## src/rtl/ssd_driver_pkg.sv

```systemverilog
// Shared FSM encodings, segment patterns and BCD helpers for the 4-digit display driver.
package ssd_driver_pkg;

  localparam int BIN_W        = 13;
  localparam int BCD_W        = 16;
  localparam int SHIFT_CYCLES = 13;

  typedef enum logic [1:0] {
    ST_IDLE  = 2'd0,
    ST_SHIFT = 2'd1,
    ST_DONE  = 2'd2
  } conv_state_t;

  // Active-low, bit order {g,f,e,d,c,b,a}
  localparam logic [6:0] SEG_D0    = 7'b1000000;
  localparam logic [6:0] SEG_D1    = 7'b1111001;
  localparam logic [6:0] SEG_D2    = 7'b0100100;
  localparam logic [6:0] SEG_D3    = 7'b0110000;
  localparam logic [6:0] SEG_D4    = 7'b0011001;
  localparam logic [6:0] SEG_D5    = 7'b0010010;
  localparam logic [6:0] SEG_D6    = 7'b0000010;
  localparam logic [6:0] SEG_D7    = 7'b1111000;
  localparam logic [6:0] SEG_D8    = 7'b0000000;
  localparam logic [6:0] SEG_D9    = 7'b0010000;
  localparam logic [6:0] SEG_BLANK = 7'b1111111;

  function automatic logic [6:0] seg_decode(input logic [3:0] d);
    case (d)
      4'd0:    return SEG_D0;
      4'd1:    return SEG_D1;
      4'd2:    return SEG_D2;
      4'd3:    return SEG_D3;
      4'd4:    return SEG_D4;
      4'd5:    return SEG_D5;
      4'd6:    return SEG_D6;
      4'd7:    return SEG_D7;
      4'd8:    return SEG_D8;
      4'd9:    return SEG_D9;
      default: return SEG_BLANK;
    endcase
  endfunction

  // Double-dabble correction: any nibble >= 5 gets +3 before the shift
  function automatic logic [BCD_W-1:0] dabble_adj(input logic [BCD_W-1:0] bcd);
    logic [BCD_W-1:0] r;
    r = bcd;
    for (int i = 0; i < BCD_W / 4; i++)
      if (r[i*4 +: 4] >= 4'd5) r[i*4 +: 4] = r[i*4 +: 4] + 4'd3;
    return r;
  endfunction

endpackage

```

## src/rtl/bin2bcd.sv

```systemverilog
// Sequential 13-bit binary to 4-digit BCD converter; result register updates in DONE.
module bin2bcd
  import ssd_driver_pkg::*;
(
  input  logic                clk,
  input  logic                rst,
  input  logic [BIN_W-1:0]    bin_i,
  output logic [BCD_W-1:0]    bcd_o,
  output logic                busy_o
);

  conv_state_t             state;
  logic [BIN_W-1:0]        bin_r;
  logic [BIN_W-1:0]        last_r;
  logic [BCD_W-1:0]        acc;
  logic [3:0]              cnt;
  logic                    force_r;
  logic [BCD_W+BIN_W-1:0]  shifted;

  assign shifted = {dabble_adj(acc), bin_r} << 1;

  always_ff @(posedge clk) begin
    if (rst) begin
      state   <= ST_IDLE;
      force_r <= 1'b1;
      acc     <= '0;
      bcd_o   <= '0;
      bin_r   <= '0;
      last_r  <= '0;
      cnt     <= '0;
      busy_o  <= 1'b0;
    end else begin
      case (state)
        ST_IDLE: begin
          if (force_r || (bin_i != last_r)) begin
            last_r  <= bin_i;
            bin_r   <= bin_i;
            force_r <= 1'b0;
            acc     <= '0;
            cnt     <= '0;
            busy_o  <= 1'b1;
            state   <= ST_SHIFT;
          end
        end
        ST_SHIFT: begin
          // 13 shift cycles, then one hold cycle so DONE commits on capture+15
          if (cnt < 4'(SHIFT_CYCLES)) begin
            {acc, bin_r} <= shifted;
            cnt          <= cnt + 4'd1;
          end else begin
            state <= ST_DONE;
          end
        end
        ST_DONE: begin
          bcd_o  <= acc;
          busy_o <= 1'b0;
          state  <= ST_IDLE;
        end
        default: begin
          busy_o <= 1'b0;
          state  <= ST_IDLE;
        end
      endcase
    end
  end

endmodule

```

## src/rtl/ssd_driver.sv

```systemverilog
// 4-digit multiplexed 7-segment driver with on-the-fly binary-to-BCD conversion.
// Define SSD_LZB_EN to blank leading zero digits (digit 0 always shown).
module ssd_driver
  import ssd_driver_pkg::*;
#(
  parameter int REFRESH_DIV = 100000
) (
  input  logic              clk,
  input  logic              rst,
  input  logic [BIN_W-1:0]  value_i,
  output logic [3:0]        anode_o,
  output logic [6:0]        seg_o,
  output logic              busy_o
);

  localparam int DIV_W = (REFRESH_DIV > 2) ? $clog2(REFRESH_DIV) : 1;

  logic [DIV_W-1:0] div_cnt;
  logic [1:0]       idx;
  logic [BCD_W-1:0] disp;
  logic [3:0]       nib;
  logic             blank;

  bin2bcd u_conv (
    .clk    (clk),
    .rst    (rst),
    .bin_i  (value_i),
    .bcd_o  (disp),
    .busy_o (busy_o)
  );

  assign nib = disp[{idx, 2'b00} +: 4];

`ifdef SSD_LZB_EN
  logic [BCD_W-1:0] upper;
  // Digit is a leading zero when it and everything above it are zero
  assign upper = disp >> {idx, 2'b00};
  assign blank = (idx != 2'd0) && (upper == '0);
`else
  assign blank = 1'b0;
`endif

  always_ff @(posedge clk) begin
    if (rst) begin
      div_cnt <= '0;
      idx     <= 2'd0;
      anode_o <= 4'b1110;
      seg_o   <= SEG_D0;
    end else begin
      if (div_cnt == DIV_W'(REFRESH_DIV - 1)) begin
        div_cnt <= '0;
        idx     <= idx + 2'd1;
      end else begin
        div_cnt <= div_cnt + DIV_W'(1);
      end
      anode_o <= ~(4'b0001 << idx);
      seg_o   <= blank ? SEG_BLANK : seg_decode(nib);
    end
  end

endmodule

```

## config.mk

```make
export PLATFORM = ihp-sg13g2
export DESIGN_NAME = ssd_driver
export DESIGN_NICKNAME = d
export VERILOG_FILES = /design/src/rtl/ssd_driver_pkg.sv /design/src/rtl/bin2bcd.sv /design/src/rtl/ssd_driver.sv
export SDC_FILE = /design/constraint.sdc
export NUM_CORES = 1
export LEC_CHECK = 0
export BUFFER_PORTS_ARGS = -buffer_cell sg13g2_buf_4
export CAP_MARGIN = 20
export CORE_ASPECT_RATIO = 0.6
export CORE_MARGIN = 18
export CORE_UTILIZATION = 61
export DETAILED_ROUTE_END_ITERATION = 8
export PLACE_DENSITY_LB_ADDON = 0.3
export SLEW_MARGIN = 20
export SYNTH_ARGS = -nofsm -noshare
export SYNTH_HDL_FRONTEND = slang
export SYNTH_HIERARCHICAL = 1
export SYNTH_SLANG_ARGS = --single-unit
```

## constraint.sdc

```tcl
create_clock -name clk -period 1.5 [get_ports clk]
set_input_delay 0.3 -clock clk [delete_from_list [all_inputs] [get_ports clk]]
set_output_delay 0.3 -clock clk [all_outputs]
set_load 0.005 [all_outputs]
```

==> results of run 1 <==
final timing paths:
check | startpoint | endpoint | slack (ns) | cells past startpoint
max reg2reg | u_conv/last_r[10] | u_conv/last_r[3] | 0.13 | 7
max | u_conv/last_r[10] | u_conv/last_r[3] | 0.13 | 7
min | value_i[0] | u_conv/last_r[0] | 0.22 | 3
min reg2reg | u_conv/bin_r[9] | u_conv/bin_r[9] | 0.30 | 2
power by group through the flow:
stage               combinational [µW]  clock, µW  sequential, µW
global route                       265       2460            3540
detailed placement                 230          0            3570
floorplan                          176          0            3560
finish                             242       2340            3540
global placement                   224          0            3560
CTS                                234       2370            3540
placed cells by master, fill, tap and decap left out, drive strengths merged, types with 2 or more instances in the layout:
master | Yosys | layout
nand3 | 9 | 9
tiehi | 2 | 96
and2 | 13 | 13
xnor2 | 11 | 11
mux4 | 4 | 4
a22oi | 8 | 8
o21ai | 26 | 26
or2 | 4 | 4
buf | 31 | 93
nor2 | 47 | 47
and4 | 4 | 4
dfrbpq | 96 | 96
nor4 | 5 | 5
inv | 17 | 17
a21oi | 52 | 52
nor2b | 31 | 31
mux2 | 29 | 29
nand2 | 55 | 55
nor3 | 29 | 29
a221oi | 4 | 4
xor2 | 25 | 25
nand2b | 2 | 2
a21o | 3 | 3
nand4 | 13 | 13
routing by layer:
metal / vias up / part of all wire / GRT usage
Metal4: 0 / 0.034 / 0.00158
Metal2: 1892 / 0.50 / 0.213
Metal1: 2094 / - / -
Metal5: - / 0 / 0
Metal3: 109 / 0.46 / 0.147
metrics by stage:
| step | hold WS, ns | worst slack [ns] |
|---|---|---|
| final | 0.219 | 0.127 |
| after global routing | 0.206 | 0.0190 |
| after CTS | 0.206 | 0.0530 |
| after detailed placement | 0.287 | -0.0198 |
| after global placement | 0.280 | 0.0358 |
| after floorplan | 0.270 | 0.236 |
cell families after synthesis:
logic type | synth area share
xor+xnor | 0.0568
simple gates | 0.211
buf+inv | 0.0483
flops | 0.511
mux | 0.0738
other cells | 0.00158
compound gates | 0.0969
registers in the layout, summed over array words and instances, names as in the netlist, 4 cells and up:
signal         flops
u_conv/acc        16
anode_o            4
u_conv/cnt         4
u_conv/bcd_o      16
u_conv/bin_r      13
div_cnt           17
u_conv/last_r     13
seg_o              7
worst register-to-register path, stage delays in order, from the launching register on:
cell	delay [ns]
dfrbpq_1	0.19
xor2_1	0.11
nor4_2	0.14
buf_2	0.14
nand4_1	0.22
and2_1	0.14
buf_1	0.14
mux2_1	0.17
what timing repair did:
item / in CTS / in global routing
endpoints found under the setup margin: 0 / 5
endpoints found under the hold margin: 0 / 0
setup buffers: 0 / 1
area by class of cell:
class,instances,area [µm²]
timing repair buffer,76,789
sequential,96,4700
tie,96,697
multi-input combinational,378,4030
inverter,17,92.5
fill,567,3260
clock buffer,17,749
==> metrics.md, run 1 <==
| Metric | Value |
|---|---|
| Outcome | `finished, violations left` |
| Violated checks | `fanout limit` |
| GR Overflow Total | `0` |
| Max-Cap Viols | `0` |
| Power Total | `6120 µW` |
| Synth Cell Area | `9200 µm²` |
| Crit path largest cell delay | `0.22 ns` |
| PwrDens | `553 nW/µm²` |
| Clk sinks | `96` |
| Internal power | `5210 µW` |
| Initial antenna violation count | `0` |
| Initial DRC count | `282` |
| Metal4 WL | `564 µm` |
| Via Count | `4095` |
| Leak | `0.280 µW` |
| Setup violators final | `0` |
| Worst IR drop on VDD | `6570 µV` |
| Worst-Skew Late Latency | `0.30 ns` |
| DR DRC count | `0` |
| # rows | `24` |
| Net switching power | `902 µW` |
| Area share of the largest cell type after synthesis | `0.511` |
| Final setup TNS | `0 ns` |
| Rel. slew slack | `0.873` |
| WP buf/inv | `2` |
| Routed wl Metal3 | `7640 µm` |
| Clock tree buffer depth | `2` |
| Hpwl dp | `12300 µm` |
| NumNets Final | `697` |
| Die area | `25500 µm²` |
| Post-Route WL | `16500 µm` |
| Final period utilization | `0.915` |
| Slew Viols, Final | `0` |
| Max-fanout violation count | `1` |
| Cell count after synthesis | `524` |
| Largest net degree at the start of global routing | `17` |
| Setup Skew | `0.00548 ns` |
| Root Driver | `buf_8` |
| N_diodes | `0` |
| Non-filler instance count after layout | `680` |
| Critical path type | `flop to flop` |
| TritonCTS buffer count | `17` |
| Vias per inst | `6.02` |
| Fin util | `0.772` |
| First-pass iteration count of the detailed router | `4` |
| RSZ-0062 raised after global routing | `no` |
| Maximum clock rate | `0.729 GHz` |
| Post-CTS Resized | `0` |
| Num tapcells | `0` |
| DP Cell Count | `662` |
| Final hold viol count | `0` |
| Ys Warns | `4` |
| Worst setup SP type | `flop` |
| CTS tree | `built` |
| Chip Width | `195 µm` |
| Initial Util | `0.642` |
| Share of layout cells above drive strength 1 | `0.100` |
| Critical path's top delay family | `simple AND/OR/NAND/NOR gates` |
| Crit path required time | `1.68 ns` |
| Total track usage | `0.0883` |
| Area Growth Syn to Fin | `20.3%` |
| Hold bufs inserted after CTS | `0` |
| Synth Flop Type | `dfrbpq_1` |
| Synth area leaders | `dfrbpq_1, mux2_1, a21oi_1` |
| Top-count cell post-synth | `dfrbpq_1` |
| Comb pwr share | `0.040` |
| First-pass GRT wire length | `26100 µm` |
| Seq/Total Area, Yosys | `0.511` |
| Clock power share | `0.382` |
| WP data arrival | `1.55 ns` |
| Hold crit path type | `primary input to flop` |
| Critical Path Sink Type | `flop` |
| Slowest CP cell | `nand4_1` |
| DIE HEIGHT | `131 µm` |
| Clock slew at reported path FFs | `0.03 ns` |
| Vias in the first global route | `4147` |
| Placed cell areas | `10300 µm²` |
| Crit path cell chain | `xor2_1, nor4_2, buf_2, nand4_1, and2_1, buf_1, mux2_1` |
| CP max FO | `5` |
| Synth area leader | `dfrbpq_1` |
| Metal2 WL | `8260 µm` |
| Seq pwr share | `0.578` |
| Netlist cell types | `35` |
| DR WL/cell | `24.2 µm` |
| Gp weighted congestion | `0.460` |
| Synth top cells by count | `dfrbpq_1, nand2_1, a21oi_1` |
| Min Clock Period, post-route | `1.37 ns` |
| Antenna Violating Nets Remaining | `0` |
| Finished Cell Area | `11100 µm²` |
| Ports | `27` |
| Syn avg cell area | `17.5 µm²` |
| Port buffer count | `26` |
| Yosys reg bits | `96` |
| H-tree Lvls | `4` |
| Slew @ Worst Pin | `0.317 ns` |
| Sw Ratio | `0.148` |
| Core area | `14300 µm²` |
(Power assumes the default switching activity.)
==> run 2: changes to the inputs <==
Settings changed: BUFFER_PORTS_ARGS -buffer_cell sg13g2_buf_4 to -buffer_cell sg13g2_buf_2, CORE_UTILIZATION 61 to 55, SYNTH_HIERARCHICAL 1 to default.
==> run 2 against run 1 <==
Compared with the run above: the flow still finishes with violations (fanout limit); largest cell class unchanged; clock power about the same; via count fell by 8.0%; maximum frequency shrank 0.65%; power shrank 0.42%.
==> metrics.md, run 2 <==
| Metric | Value |
|---|---|
| Outcome | `finished, violations left` |
| Violated checks | `fanout limit` |
| Top-count cell post-synth | `dfrbpq_1` |
| Worst-Skew Late Latency | `0.30 ns (about the same)` |
| Synth top cells by count | `dfrbpq_1, nor2_1, nand2_1` |
| Slew Viols, Final | `0 (unchanged)` |
| DR DRC count | `0 (unchanged)` |
| N_diodes | `0 (unchanged)` |
| Seq/Total Area, Yosys | `0.530 (+0.0183)` |
| WP data arrival | `1.56 ns (about the same)` |
| Slew @ Worst Pin | `0.292 ns (-0.0257 ns)` |
| TritonCTS buffer count | `17 (unchanged)` |
| Fin util | `0.686 (-0.0858)` |
| Worst IR drop on VDD | `12800 µV (+95%)` |
| Num tapcells | `0 (unchanged)` |
| Hpwl dp | `11600 µm (-5.5%)` |
| Ys Warns | `1 (-3)` |
| Power Total | `6090 µW (-0.42%)` |
| Leak | `0.371 µW (+33%)` |
| Clock slew at reported path FFs | `0.03 ns (about the same)` |
| Worst hold stages | `2 (-1)` |
| FF-to-FF Start | `u_conv.last_r[1]` |
| Largest registers | `div_cnt x17, u_conv.acc x16, u_conv.bcd_o x16` |
| CTS tree | `built` |
| Yosys reg bits | `96 (unchanged)` |
| Initial Util | `0.574 (-0.0679)` |
| Slowest CP cell | `nand4_1` |
| GR Overflow Total | `0 (unchanged)` |
| Largest net degree at the start of global routing | `17 (unchanged)` |
| Final hold viol count | `0 (unchanged)` |
| Synth Cell Area | `8880 µm² (-3.5%)` |
| Hold crit path type | `primary input to flop` |
| NumNets Final | `679 (-2.6%)` |
| Filler cells | `692 (+22%)` |
| Vias in the first global route | `4007 (-3.4%)` |
| Syn avg cell area | `17.5 µm² (-0.22%)` |
| Largest reg by FF count | `div_cnt` |
| Final period utilization | `0.921 (+0.00598)` |
| Worst setup SP type | `flop` |
| Die area | `26900 µm² (+5.4%)` |
| Core area | `15500 µm² (+8.0%)` |
| PwrDens | `574 nW/µm² (+3.8%)` |
| Via Count | `3766 (-8.0%)` |
| Critical Path Sink Type | `flop` |
| Chip Width | `200 µm (+2.8%)` |
| Crit. path cell count | `7 (unchanged)` |
| Max-fanout violation count | `1 (unchanged)` |
| Critical path type | `flop to flop` |
| Synth Flop Type | `dfrbpq_1` |
| R2R cell count | `7 (unchanged)` |
| # rows | `25 (+4.2%)` |
| Critical path destination | `u_conv.last_r[3]` |
| Area Growth Syn to Fin | `19.6%` |
| Hold bufs inserted after CTS | `0 (unchanged)` |
| Crit path largest cell delay | `0.24 ns (+0.02 ns)` |
| Netlist cell types | `36 (+2.9%)` |
| Antenna Violating Nets Remaining | `0 (unchanged)` |
| Clk sinks | `96 (unchanged)` |
| Post-Route WL | `15000 µm (-8.8%)` |
| H-tree Lvls | `4 (unchanged)` |
| Initial DRC count | `217 (-23%)` |
| Setup violators final | `0 (unchanged)` |
| Largest register FFs | `17 (unchanged)` |
| R2R Setup Slk | `0.12 ns (about the same)` |
| Area share of the largest cell type after synthesis | `0.530 (+0.0183)` |
| DR WL/cell | `22.7 µm (-6.4%)` |
| Highest-count cells in the layout ignoring fill and taps | `dfrbpq_1, tiehi, nor2_1` |
| Rel. slew slack | `0.884 (+0.0103)` |
| CP max FO | `4 (-1)` |
| Cell count after synthesis | `507 (-3.2%)` |
| Crit path cell chain | `nand2b_1, nand4_1, nor2_1, a21o_1, buf_2, mux2_2, and2_1` |
| Synth area leaders | `dfrbpq_1, nor2_1, nand2_1` |
| Min Clock Period, post-route | `1.38 ns (+0.00897 ns)` |
| Total track usage | `0.0787 (-0.00961)` |
| Gp weighted congestion | `0.452 (-1.8%)` |
| Max-Cap Viols | `0 (unchanged)` |
| Initial antenna violation count | `0 (unchanged)` |
| First-pass iteration count of the detailed router | `4 (unchanged)` |
| Worst R2R End | `u_conv.last_r[3]` |
| Maximum clock rate | `0.724 GHz (-0.65%)` |
| Setup Skew | `0.00605 ns (+0.000568 ns)` |
| DIE HEIGHT | `134 µm (+2.5%)` |
| Clock tree buffer depth | `2 (unchanged)` |
| CP startpoint | `u_conv.last_r[1]` |
| RSZ-0062 raised after global routing | `no` |
| Port buffer count | `26 (unchanged)` |
| Synth area leader | `dfrbpq_1` |
| Root Driver | `buf_8` |
| Critical path's top delay family | `simple AND/OR/NAND/NOR gates` |
| Share of layout cells above drive strength 1 | `0.0967 (-0.00332)` |
| First-pass GRT wire length | `24600 µm (-5.6%)` |
| Ports | `27 (unchanged)` |
| Vias per inst | `5.69 (-5.5%)` |
| WP buf/inv | `1 (-1)` |
| Crit path required time | `1.68 ns (about the same)` |
run 2: cell count changes after synthesis, moves of 9 or more:
cell | before | now
a21oi_1 | 52 | 39
mux2_1 | 29 | 19
nand2b_1 | 2 | 12
nor2_1 | 37 | 77
nor2_2 | 10 | 0
nor2b_1 | 31 | 6
nor3_1 | 29 | 15
o21ai_1 | 26 | 17
xnor2_1 | 11 | 23
xor2_1 | 25 | 12
run 2: worst min-delay path by stage:
stage	start	to	slack [ns]
2_1_floorplan	u_conv.bcd_o[4]	u_conv.bcd_o[4]	0.28
3_3_place_gp	u_conv.bcd_o[7]	u_conv.bcd_o[7]	0.29
3_5_place_dp	u_conv.bcd_o[7]	u_conv.bcd_o[7]	0.29
4_1_cts	rst	div_cnt[4]	0.18
5_1_grt	rst	div_cnt[4]	0.19
6_report	rst	div_cnt[4]	0.20
run 2: cells by family (layout without fill, tap and decap cells):
group,Yosys count,count (layout),synth area share
AOI/OAI and AO/OA,77,77,0.0858
xor gates and xnor gates,35,35,0.0572
buffers and inverters,45,105,0.0499
DFF,96,96,0.530
muxes,28,28,0.0672
other,1,96,0.000818
and+or+nand+nor,225,225,0.209
run 2: cell type report:
cell class	instances	area, µm²	share of cell area
Sequential cell	96	4700	0.443
Multi-Input combinational cell	365	3730	0.351
Clock buffer	17	749	0.0706
Tie cell	96	697	0.0656
Timing Repair Buffer	77	682	0.0643
Inverter	11	59.9	0.00564
run 2: power by group:
part	switching [µW]	total (µW)	internal (µW)
Combinational	127	229	103
Clock	729	2320	1590
Sequential	27.6	3540	3510
run 2: per-layer routing:
metal | global-route usage | routed length [µm] | vias to the layer above
Metal4 | 0.00101 | 427 | 4
Metal2 | 0.183 | 7380 | 1677
Metal3 | 0.136 | 7160 | 89
Metal1 | - | - | 1996
Metal5 | 0 | 42 | -
run 2: stage by stage:
| step | setup WS, ns | instance area (µm²) | hold WS (ns) | setup TNS (ns) | std cells |
|---|---|---|---|---|---|
| CTS | 0.0900 | 10600 | 0.183 | 0 | 661 |
| detailed placement | -0.0972 | 9850 | 0.290 | -1.15 | 644 |
| finish | 0.118 | 10600 | 0.204 | 0 | 662 |
| global placement | -0.110 | 9850 | 0.287 | -0.875 | 644 |
| floorplan | 0.0992 | 9570 | 0.277 | 0 | 602 |
| global route | 0.00957 | 10600 | 0.190 | 0 | 662 |
run 2: worst reg2reg max path: stages, from the launching register on:
cell	delay (ns)
dfrbpq_1	0.20
nand2b_1	0.08
nand4_1	0.24
nor2_1	0.13
a21o_1	0.21
buf_2	0.14
mux2_2	0.18
and2_1	0.08
run 2: what timing repair did:
| item | CTS | global route |
|---|---|---|
| endpoints found under the setup margin | 0 | 17 |
| resized for setup | 0 | 1 |
| setup buffers | 0 | 1 |
==> run 3: changes to the inputs <==
Settings changed: CORE_UTILIZATION 55 to 54, GPL_ROUTABILITY_DRIVEN from default to 0.
Clock period 1.5 ns to 1.2 ns, I/O delays scaled along.
==> run 3 against run 2 <==
Compared with the run above: the run ends with fanout limit, setup timing unresolved; setup slack lost 0.26 ns; routed wire length grew 9.8%; sequential share of layout area shrank 2.9 points; highest routed layer is now Metal4; non-clock buffer count grew 57; count of clock-buffer cells in the layout is the same; via count grew 6.9%; final cell count grew 8.6%; final area grew 7.2%; flip-flop and latch count is the same; largest power group unchanged; clock power grew 26%; worst hold slack gained 0.037 ns; first-iteration DRC count shrank 17%.
==> metrics.md, run 3 (synthesis results as in run 2) <==
| Metric | Value |
|---|---|
| Hold bufs inserted after CTS | `0 (unchanged)` |
| Min Clock Period, post-route | `1.35 ns (-0.0363 ns)` |
| Worst-Skew Late Latency | `0.30 ns (about the same)` |
| Critical path type | `flop to flop` |
| Crit path required time | `1.37 ns (-0.31 ns)` |
| CP startpoint | `u_conv.last_r[9]` |
| Chip Width | `202 µm (+0.75%)` |
| Final hold viol count | `0 (unchanged)` |
| Clock tree buffer depth | `2 (unchanged)` |
| Commonest non-fill, non-tap cell in the layout | `tiehi` |
| # rows | `26 (+4.0%)` |
| Post-Route WL | `16500 µm (+9.8%)` |
| Share of layout cells above drive strength 1 | `0.182 (+0.0855)` |
| DR WL/cell | `22.9 µm (+1.1%)` |
| Storage element area | `4720 µm² (+0.31%)` |
| Clk sinks | `96 (unchanged)` |
| Fin util | `0.702 (+0.0152)` |
| GR Overflow Total | `0 (unchanged)` |
| Initial antenna violation count | `0 (unchanged)` |
| Vias per inst | `5.60 (-1.5%)` |
| Non-filler instance count after layout | `719 (+8.6%)` |
| Slew Viols, Final | `0 (unchanged)` |
| Max-Cap Viols | `0 (unchanged)` |
| Violated checks | `fanout limit, setup timing` |
| Via Count | `4027 (+6.9%)` |
| Final period utilization | `1.12 (+0.200)` |
| R2R Setup Slk | `-0.15 ns (-0.26 ns)` |
| Critical Path Sink Type | `flop` |
| RSZ-0062 raised after global routing | `yes` |
| Slew @ Worst Pin | `0.213 ns (-0.0785 ns)` |
| Area Growth Syn to Fin | `28.3%` |
| Largest register FFs | `17 (unchanged)` |
| Setup Skew | `0.0113 ns (+0.00524 ns)` |
| Most used cell along the critical path | `buf_2` |
| N_diodes | `0 (unchanged)` |
| Rel. slew slack | `0.915 (+0.0313)` |
| Largest registers | `div_cnt x17, u_conv.acc x16, u_conv.bcd_o x16` |
| WP data arrival | `1.51 ns (-0.05 ns)` |
| Highest-count cells in the layout ignoring fill and taps | `tiehi, dfrbpq_1, buf_1` |
| Clock slew at reported path FFs | `0.03 ns (about the same)` |
| Worst IR drop on VDD | `7260 µV (-43%)` |
| Core area | `16200 µm² (+4.9%)` |
| CP max FO | `3 (-1)` |
| Crit path largest cell delay | `0.18 ns (-0.06 ns)` |
| DIE HEIGHT | `135 µm (+0.68%)` |
| Largest net degree at the start of global routing | `17 (unchanged)` |
| Slowest CP cell | `dfrbpq_2` |
| Port buffer count | `26 (unchanged)` |
| Crit path cell chain | `buf_2, nand2b_1, nand4_1, buf_2, nor3_2, buf_2, a221oi_1, buf_2, a21o_1, a21oi_2` |
| CTS tree | `built` |
| TritonCTS buffer count | `17 (unchanged)` |
| PwrDens | `675 nW/µm² (+18%)` |
| DR DRC count | `0 (unchanged)` |
| Initial DRC count | `180 (-17%)` |
| Largest reg by FF count | `div_cnt` |
| Outcome | `finished, violations left` |
| DP Cell Count | `687 (+6.7%)` |
| Hpwl dp | `11900 µm (+2.3%)` |
| Final Worst Setup Slack | `-0.145 ns (-0.264 ns)` |
| Ports | `27 (unchanged)` |
| Total track usage | `0.0831 (+0.00442)` |
| FF-to-FF Start | `u_conv.last_r[9]` |
| Vias in the first global route | `4240 (+5.8%)` |
| Initial Util | `0.547 (-0.0269)` |
| Filler cells | `722 (+4.3%)` |
| Area occupied by multi-input gates | `3920 µm² (+5.1%)` |
| Leak | `0.381 µW (+2.4%)` |
| First-pass iteration count of the detailed router | `4 (unchanged)` |
| Antenna Violating Nets Remaining | `0 (unchanged)` |
| Worst setup SP type | `flop` |
| Setup violators final | `44 (+44)` |
| R2R cell count | `10 (+3)` |
| Hold crit path type | `primary input to flop` |
| Max-fanout violation count | `1 (unchanged)` |
| Num tapcells | `0 (unchanged)` |
| Root Driver | `buf_8` |
| Die area | `27300 µm² (+1.4%)` |
| First-pass GRT wire length | `26100 µm (+6.1%)` |
| Critical path destination | `u_conv.cnt[3]` |
| Worst R2R End | `u_conv.cnt[3]` |
| Maximum clock rate | `0.743 GHz (+2.7%)` |
| NumNets Final | `736 (+8.4%)` |
| H-tree Lvls | `4 (unchanged)` |
==> run 3: cell types whose count changed in the layout (fill, tap and decap cells not counted), sizes merged <==
cell	before	now
buf	94	151
==> run 3: worst min-delay path by stage <==
stage                     slack, ns  depth (start not counted)              from               end
after CTS                      0.22                          4        value_i[0]  u_conv.last_r[0]
final                          0.24                          3               rst            idx[1]
after detailed placement       0.29                          2  u_conv.bcd_o[14]  u_conv.bcd_o[14]
after floorplan                0.28                          2   u_conv.bcd_o[4]   u_conv.bcd_o[4]
after global placement         0.28                          2  u_conv.bcd_o[11]  u_conv.bcd_o[11]
after global routing           0.24                          4        value_i[0]   u_conv.bin_r[0]
==> run 3: power by group <==
part,switching [µW],internal [µW]
clock,934,1990
sequential,34.4,4390
combinational,179,156
==> run 3: through the flow <==
stage | total power (µW) | hold WS (ns) | TNS (ns) | setup WS [ns] | cell area (µm²)
floorplan | 4650 | 0.277 | -2.08 | -0.141 | 9630
global placement | 4750 | 0.285 | -8.45 | -0.272 | 10200
detailed placement | 4760 | 0.290 | -11.33 | -0.281 | 10200
CTS | 7700 | 0.224 | -4.24 | -0.134 | 11100
global route | 7890 | 0.238 | -7.48 | -0.222 | 11400
finish | 7690 | 0.241 | -4.76 | -0.145 | 11400
==> run 3: cell type report <==
type / count / area share
clock buffers: 17 / 0.0658
inverters: 11 / 0.00526
multi-input cells: 365 / 0.344
flip-flops and latches: 96 / 0.414
tie cells: 96 / 0.0612
repair buffers: 134 / 0.110
==> run 3: per-layer routing <==
| metal | global-route usage | share of wire | vias up | wire [µm] |
|---|---|---|---|---|
| Metal5 | 0 | 0 | - | 0 |
| Metal4 | 0.000503 | 0.025 | 0 | 409 |
| Metal3 | 0.138 | 0.45 | 80 | 7450 |
| Metal2 | 0.200 | 0.52 | 1843 | 8610 |
| Metal1 | - | - | 2104 | - |
==> run 3: critical path: cells and delay by family (launching register included) <==
| kind | cells | cell delay [ns] |
|---|---|---|
| and+or+nand+nor | 3 | 0.31 |
| DFF | 1 | 0.18 |
| AOI/OAI and AO/OA | 3 | 0.26 |
| buffers and inverters | 4 | 0.44 |
==> run 3: what timing repair did <==
action	in CTS	in global routing
setup buffers	4	11
gates resized for setup	30	37
pin swaps	15	25
endpoints found under the setup margin	63	71
